$ cat src/rtl/sf_rmw.sv
`default_nettype none
// ============================================================================
// Module      : sf_rmw
// Description : Sub-word store unit. A word store is written straight to
//               memory. A half or byte store reads the containing word, merges
//               the new lane(s) and writes the word back. Misaligned and
//               reserved-type requests are rejected without any memory access.
//
// Ports
//   clk        in   1   clock, all state updates on the rising edge
//   reset      in   1   synchronous active-high reset
//   start      in   1   store request, sampled only while ready=1
//   s_type     in   2   00 word, 01 half, 10 byte, 11 reserved
//   addr       in  32   byte address of the store
//   wdata      in  32   store data (low half/byte used for sub-word stores)
//   ready      out  1   high in IDLE only
//   done       out  1   one-cycle completion pulse
//   misalign   out  1   qualifies done: request was rejected
//   mem_addr   out 32   word address {addr_q[31:2],2'b00}
//   mem_re     out  1   word read strobe, data valid the following cycle
//   mem_rdata  in  32   word read data
//   mem_we     out  1   word write strobe, commits at the end of the cycle
//   mem_wdata  out 32   merged word to write
//
// Revision    : 1.0 - initial release
// ============================================================================
module sf_rmw (
  input  logic        clk,
  input  logic        reset,
  input  logic        start,
  input  logic [1:0]  s_type,
  input  logic [31:0] addr,
  input  logic [31:0] wdata,
  output logic        ready,
  output logic        done,
  output logic        misalign,
  output logic [31:0] mem_addr,
  output logic        mem_re,
  input  logic [31:0] mem_rdata,
  output logic        mem_we,
  output logic [31:0] mem_wdata
);

  localparam logic [1:0] C_ST_WORD = 2'b00;
  localparam logic [1:0] C_ST_HALF = 2'b01;
  localparam logic [1:0] C_ST_BYTE = 2'b10;

  typedef enum logic [2:0] {
    S_IDLE    = 3'd0,
    S_READ    = 3'd1,
    S_CAPTURE = 3'd2,
    S_WRITE   = 3'd3,
    S_DONE    = 3'd4
  } state_t;

  state_t      r_state;

  // Request captured at acceptance, plus the word read back from memory.
  logic [1:0]  r_stype_q;
  logic [31:0] r_addr_q;
  logic [31:0] r_wdata_q;
  logic [31:0] r_rd_q;

  logic        r_ready;
  logic        r_done;
  logic        r_misalign;
  logic        r_mem_re;
  logic        r_mem_we;

  logic        w_misaligned;
  logic [31:0] w_merged;

  // Alignment is judged on the live inputs because it decides the very first
  // transition out of IDLE.
  always_comb begin
    w_misaligned = 1'b0;
    case (s_type)
      C_ST_WORD: w_misaligned = (addr[1:0] != 2'b00);
      C_ST_HALF: w_misaligned = addr[0];
      C_ST_BYTE: w_misaligned = 1'b0;
      default:   w_misaligned = 1'b1;
    endcase
  end

  // Write data is a pure function of the captured request and the read-back
  // word, all of them registers, so it is stable for the whole WRITE cycle.
  always_comb begin
    w_merged = r_rd_q;
    case (r_stype_q)
      C_ST_WORD: w_merged = r_wdata_q;
      C_ST_HALF: begin
        if (r_addr_q[1]) begin
          w_merged[31:16] = r_wdata_q[15:0];
        end else begin
          w_merged[15:0]  = r_wdata_q[15:0];
        end
      end
      default: begin
        case (r_addr_q[1:0])
          2'b00:   w_merged[7:0]   = r_wdata_q[7:0];
          2'b01:   w_merged[15:8]  = r_wdata_q[7:0];
          2'b10:   w_merged[23:16] = r_wdata_q[7:0];
          default: w_merged[31:24] = r_wdata_q[7:0];
        endcase
      end
    endcase
  end

  always_ff @(posedge clk) begin
    if (reset) begin
      r_state    <= S_IDLE;
      r_stype_q  <= 2'b00;
      r_addr_q   <= 32'h0;
      r_wdata_q  <= 32'h0;
      r_rd_q     <= 32'h0;
      r_ready    <= 1'b1;
      r_done     <= 1'b0;
      r_misalign <= 1'b0;
      r_mem_re   <= 1'b0;
      r_mem_we   <= 1'b0;
    end else begin
      // Strobes default low so each one lasts exactly one cycle.
      r_done     <= 1'b0;
      r_misalign <= 1'b0;
      r_mem_re   <= 1'b0;
      r_mem_we   <= 1'b0;

      case (r_state)
        S_IDLE: begin
          if (start) begin
            r_stype_q <= s_type;
            r_addr_q  <= addr;
            r_wdata_q <= wdata;
            r_ready   <= 1'b0;
            if (w_misaligned) begin
              r_state    <= S_DONE;
              r_done     <= 1'b1;
              r_misalign <= 1'b1;
            end else if (s_type == C_ST_WORD) begin
              r_state  <= S_WRITE;
              r_mem_we <= 1'b1;
            end else begin
              r_state  <= S_READ;
              r_mem_re <= 1'b1;
            end
          end
        end

        // Read data appears one cycle after the strobe, i.e. during CAPTURE.
        S_READ: begin
          r_state <= S_CAPTURE;
        end

        S_CAPTURE: begin
          r_rd_q   <= mem_rdata;
          r_mem_we <= 1'b1;
          r_state  <= S_WRITE;
        end

        S_WRITE: begin
          r_done  <= 1'b1;
          r_state <= S_DONE;
        end

        S_DONE: begin
          r_ready <= 1'b1;
          r_state <= S_IDLE;
        end

        default: begin
          r_ready <= 1'b1;
          r_state <= S_IDLE;
        end
      endcase
    end
  end

  assign ready     = r_ready;
  assign done      = r_done;
  assign misalign  = r_misalign;
  assign mem_re    = r_mem_re;
  assign mem_we    = r_mem_we;
  assign mem_addr  = {r_addr_q[31:2], 2'b00};
  assign mem_wdata = w_merged;

endmodule
`default_nettype wire
$ cat config.mk
export PLATFORM = ihp-sg13g2
export DESIGN_NAME = sf_rmw
export DESIGN_NICKNAME = d
export VERILOG_FILES = /design/src/rtl/sf_rmw.sv
export SDC_FILE = /design/constraint.sdc
export NUM_CORES = 1
export LEC_CHECK = 0
export BUFFER_PORTS_ARGS = -buffer_cell sg13g2_buf_2
export CAP_MARGIN = 20
export CELL_PAD_IN_SITES_DETAIL_PLACEMENT = 1
export CELL_PAD_IN_SITES_GLOBAL_PLACEMENT = 2
export CORE_UTILIZATION = 33
export DETAILED_ROUTE_END_ITERATION = 16
export PLACE_DENSITY = 0.87
export SYNTH_ARGS = -nofsm -noshare
export SYNTH_HDL_FRONTEND = slang
export SYNTH_SLANG_ARGS = --single-unit
export TNS_END_PERCENT = 50
$ cat constraint.sdc
create_clock -name clk -period 1.4 [get_ports clk]
set_input_delay 0.28 -clock clk [delete_from_list [all_inputs] [get_ports clk]]
set_output_delay 0.28 -clock clk [all_outputs]
set_load 0.01 [all_outputs]
; ---- Word-level counts from Yosys, hierarchy flattened
; Cells that the tools add are included.
[classes]
mux = 22
eq_ne = 9
addsub = 0
n_reduce_logical = 11
n_bitwise = 3
order_cmp = 0
n_mul = 0
shifts = 0
div_mod_pow = 0
[ops]
columns = cell, n
row1 = 32-bit case mux with 2 select lines, 1
row2 = 16-bit two-way mux, 2
row3 = 8-bit two-way mux, 4
row4 = 3-bit case mux with 4 select lines, 1
row5 = 1-bit two-way mux, 7
row6 = 2-bit by 1-bit == test with 1-bit output (second input constant), 3
row7 = 3-bit by 2-bit == test with 1-bit output (second input constant), 2
row8 = 2-bit logical NOT, 3
row9 = 3-bit two-way mux, 2
row10 = 1-bit case mux with 2 select lines, 3
row11 = 3-bit OR reduction, 2
row12 = 2-bit == test (second input constant), 2
row13 = 2-bit AND reduction, 2
row14 = 4-bit OR reduction, 1
row15 = 3-bit by 1-bit == test with 1-bit output (second input constant), 1
row16 = 3-bit logical NOT, 1
row17 = 1-bit inverter, 3
row18 = 1-bit case mux with 3 select lines, 1
row19 = 2-bit two-way mux, 1
row20 = 2-bit != test (second input constant), 1
row21 = 2-bit nonzero test, 1
row22 = 2-bit OR reduction, 1
[totals]
ramBits = 0
n_memories = 0
ff_bits = 106
output_inout_bits = 69
in_bits = 101
latchBits = 0
mem_bits_ro = 0

; ---- Longest topological paths before layout
[logic_depth]
ltp_word = 5
mapped_depth = 8
depth_no_buf = 4

; ---- Worst setup path before layout
; OpenSTA, ideal clock, no wires.
[synth_timing]
kind = flip-flop to output port
start = reg r_addr_q[1]
end = out mem_wdata[0]
path_buffers = 2
required_ps = 1120
setup_slack_ps = 304
stages_incl_launch_ff = 6
t_arrival_ps = 816
path_cell_list = dfrbpq_1 buf_4 inv_1 o21ai_1 buf_1 mux2_1
[synth_between]
elab_chain_len = 3
elab_cells_between_ends = 4
[synth_rtl]
columns = element, line
row1 = start: declaration, 60  ; logic [31:0] r_addr_q;
row2 = start signal: assignment, 132  ; r_addr_q <= addr;
row3 = 2-bit logical NOT, 99  ; case (r_addr_q[1:0])
row4 = 8-bit two-way mux, 99
row5 = 32-bit case mux with 2 select lines (*), 89  ; case (r_stype_q)
row6 = end: declaration, 41  ; output logic [31:0] mem_wdata
; Every way passes the cells marked *; elsewhere a longest branch is shown, timed or not.

; ---- Worst setup path in the final report
[layout_timing]
start = reg r_stype_q[1]
end = out mem_wdata[3]
[layout_between]
elab_chain_len = 2
elab_cells_between_ends = 3
[layout_rtl]
columns = element, line
row1 = start: declaration, 59  ; logic [1:0] r_stype_q;
row2 = start signal: assignment, 131  ; r_stype_q <= s_type;
row3 = 2-bit by 1-bit == test with 1-bit output / 2-bit logical NOT (equally long branches), 89
row4 = 32-bit case mux with 2 select lines (*), 89
; Marked as above.

==> results.py <==
metrics = {
    "status": {
        "status": "finished with violations",
        "violations": "fanout limit, setup timing",
    },
    "logic_synthesis": {
        "synthCells": 614,
        "ys_seq_area_frac": 0.546,
        "ys_top_cells_by_area": "dfrbpq_1, nand2_1, a21oi_1, buf_1, a22oi_1",
        "netlist_area_sq_mm": 0.00952,
        "synthXorXnorAreaFrac": 0,
        "ys_types": 26,
        "yosys.area_share.simple": 0.220,
        "synth_seq_cells": 106,
        "synth_comb_area_leader": "simple AND/OR/NAND/NOR gates",
        "synth.top_cells.by_count": "nand2_1, dfrbpq_1, a21oi_1",
        "synthMostInstantiatedCell": "nand2_1",
        "synth_top_area_frac": 0.546,
        "avgSynthCellArea_sq_um": 15.5,
        "synth.area.mux_share": 0.0153,
        "yosys_warnings": 1,
        "synth_top_cell_by_area": "dfrbpq_1",
        "synth_ff_type": "dfrbpq_1",
        "synth-compound-area-share": 0.146,
    },
    "detailed_routing": {
        "drt_wl_total_um": 25200,
        "routedWlPerCell_um": 27.4,
        "vias": 4767,
        "drtPass1Iterations": 4,
        "routed_via_density": 5.19,
        "drtAntennaViolNets": 0,
        "drc_errors": 0,
        "drt_iter0_drc": 186,
    },
    "die": {
        "die_area_sq_mm": 0.0419,
        "start_util": 0.338,
        "core-area_sq_mm": 0.0282,
        "row_count": 44,
        "die_h_um": 205,
        "ios": 170,
        "dieWidth_um": 205,
        "nWellTaps": 0,
    },
    "finish": {
        "diodes": 0,
        "layout.nets": 1016,
        "final_cells": 919,
        "design_area_sq_mm": 0.0128,
        "fill_cells": 2030,
        "syn2layout_area_growth_pct": 34.4,
        "drive_gt1_frac": 0.256,
        "post-route-util": 0.454,
    },
    "setup_path": {
        "path_buf_inv": 2,
        "cp_top_family": "buffers and inverters",
        "start_kind": "flop",
        "worstPathRequired_ns": 1.12,
        "critPathMaxStageDelay_ns": 0.22,
        "timing.critical_path.from": "r_stype_q[1]",
        "r2r_cells": 6,
        "critPathCaptureType": "primary output",
        "cp-endpoint": "mem_wdata[3]",
        "reg2reg_slack_ns": 0.15,
        "r2r_end": "r_addr_q[5]",
        "crit_chain": "nor2_2 -> o21ai_1 -> buf_4 -> mux2_1 -> buf_2",
        "critical_path_arrival_ns": 1.20,
        "r2r-start": "r_state[0]",
        "path_max_fanout": 8,
        "slowest_stage": "dfrbpq_2",
        "crit_type": "flop to primary output",
        "cp.depth": 5,
    },
    "cts": {
        "clk_latency_ns": 0.30,
        "cts_buffer_depth": 2,
        "cts_sinks": 106,
        "root_buffer": "buf_8",
        "path_clk_slew_ns": 0.03,
        "cts-htree-levels": 4,
        "ctsHoldBuffers": 0,
        "cts_tree": "built",
        "cts_buffers": 17,
    },
    "pwr": {
        "ir_drop_mv": 13.4,
        "powerDensity_mw_per_mm2": 626,
        "leakagePower_nw": 947,
    },
    "global_route": {
        "antenna_found_initial": 0,
        "grt_pass1_wl_um": 37700,
        "grtUsageTotal": 0.0807,
        "grt_overflow": 0,
        "grt_max_degree": 17,
        "grt_pass1_vias": 5376,
    },
    "placed_design": {
        "placed_cells": 883,
        "globalplace.congestion": 0.563,
        "portBuffers": 167,
        "dpl.hpwl_um": 20600,
        "dp_slack_ns": -0.0229,
        "post_dp_cell_area_sq_mm": 0.0118,
    },
    "timing": {
        "drv_fanout": 1,
        "worst_clock_skew_ns": 0.00260,
        "period_share": 1.06,
        "tightest_slew_ns": 0.273,
        "max_slew_margin": 0.891,
        "max_freq_mhz": 675,
        "final_max_slew_viol_count": 0,
        "worst_slack_ns": -0.0807,
        "rsz0062_at_grt": "true",
        "setup_viol": 23,
        "hold_violations": 0,
        "min_period_ns": 1.48,
        "whs_ns": 0.148,
    },
    "min_path": {
        "holdCritPathClass": "input pin to flop",
        "hold_start": "mem_rdata[9]",
    },
    "run": {
        "cap_violations": 0,
    },
}
[state kept, by name (all words and copies together), names as in the netlist]
name	flops
done	1
mem_re	1
mem_we	1
misalign	1
r_addr_q	32
r_rd_q	32
r_state	3
r_stype_q	2
r_wdata_q	32
ready	1
[logic make-up (layout without fill, tap and decap cells)]
kind of cell,Yosys count,count (layout)
flops,106,106
simple gates,272,272
mux,8,8
buf+inv,82,281
compound gates,144,144
other cells,2,108
[power by group]
| group | switching, mW | internal (mW) |
|---|---|---|
| sequential | 0.107 | 4.36 |
| clock | 0.906 | 1.72 |
| combinational | 0.499 | 0.404 |
| total | 1.51 | 6.49 |
[cell type report]
| type | instances | area (sq um) | share of cell area |
|---|---|---|---|
| tie | 108 | 784 | 0.0613 |
| clock buffer | 17 | 749 | 0.0586 |
| multi-input combinational | 424 | 3670 | 0.286 |
| timing repair buffer | 254 | 2340 | 0.183 |
| inverter | 4 | 27.2 | 0.00213 |
| sequential | 106 | 5200 | 0.406 |
| clock inverter | 6 | 32.7 | 0.00255 |
[through the flow]
| stage | setup TNS (ns) | total power, mW |
|---|---|---|
| finish | -1.05 | 8.01 |
| floorplan | 0 | 4.95 |
| global placement | 0 | 5.35 |
| global route | -3.44 | 8.30 |
| detailed placement | -0.106 | 5.37 |
| CTS | -0.940 | 8.05 |
[what timing repair did]
item,CTS,global route
endpoints found under the setup margin,32,56
setup buffers,11,3
resized for setup,17,13
pin swaps,27,14
[worst min-delay path, stage by stage]
cell and delay [ns]:
buf_2 0.06, nand2_1 0.03, a21oi_1 0.05
[worst min-delay path by stage]
stage	endpoint	cells past startpoint	slack, ns
5_1_grt	r_addr_q[7]	3	0.13
3_3_place_gp	r_addr_q[14]	2	0.28
6_report	r_rd_q[9]	3	0.15
4_1_cts	r_addr_q[12]	3	0.13
2_1_floorplan	r_addr_q[10]	2	0.28
3_5_place_dp	r_addr_q[25]	2	0.29
[metal layers]
metal,up-vias,wire length (um),part of all wire,GRT usage
Metal1,2586,-,-,-
Metal2,2147,13400,0.53,0.198
Metal3,34,11500,0.46,0.132
Metal4,0,256,0.010,0
Metal5,-,0,0,0
[placed cells by master (no fill, tap or decap), types with 8 or more instances in the layout]
master    count
nand2_1     227
a21oi_1     101
buf_16       16
dfrbpq_1    102
o21ai_1       9
tiehi       106
mux2_1        8
buf_1        57
nand3_1      13
inv_1         9
buf_8         8
a22oi_1      23
buf_2       184
Power figures use the tool's default switching activity.
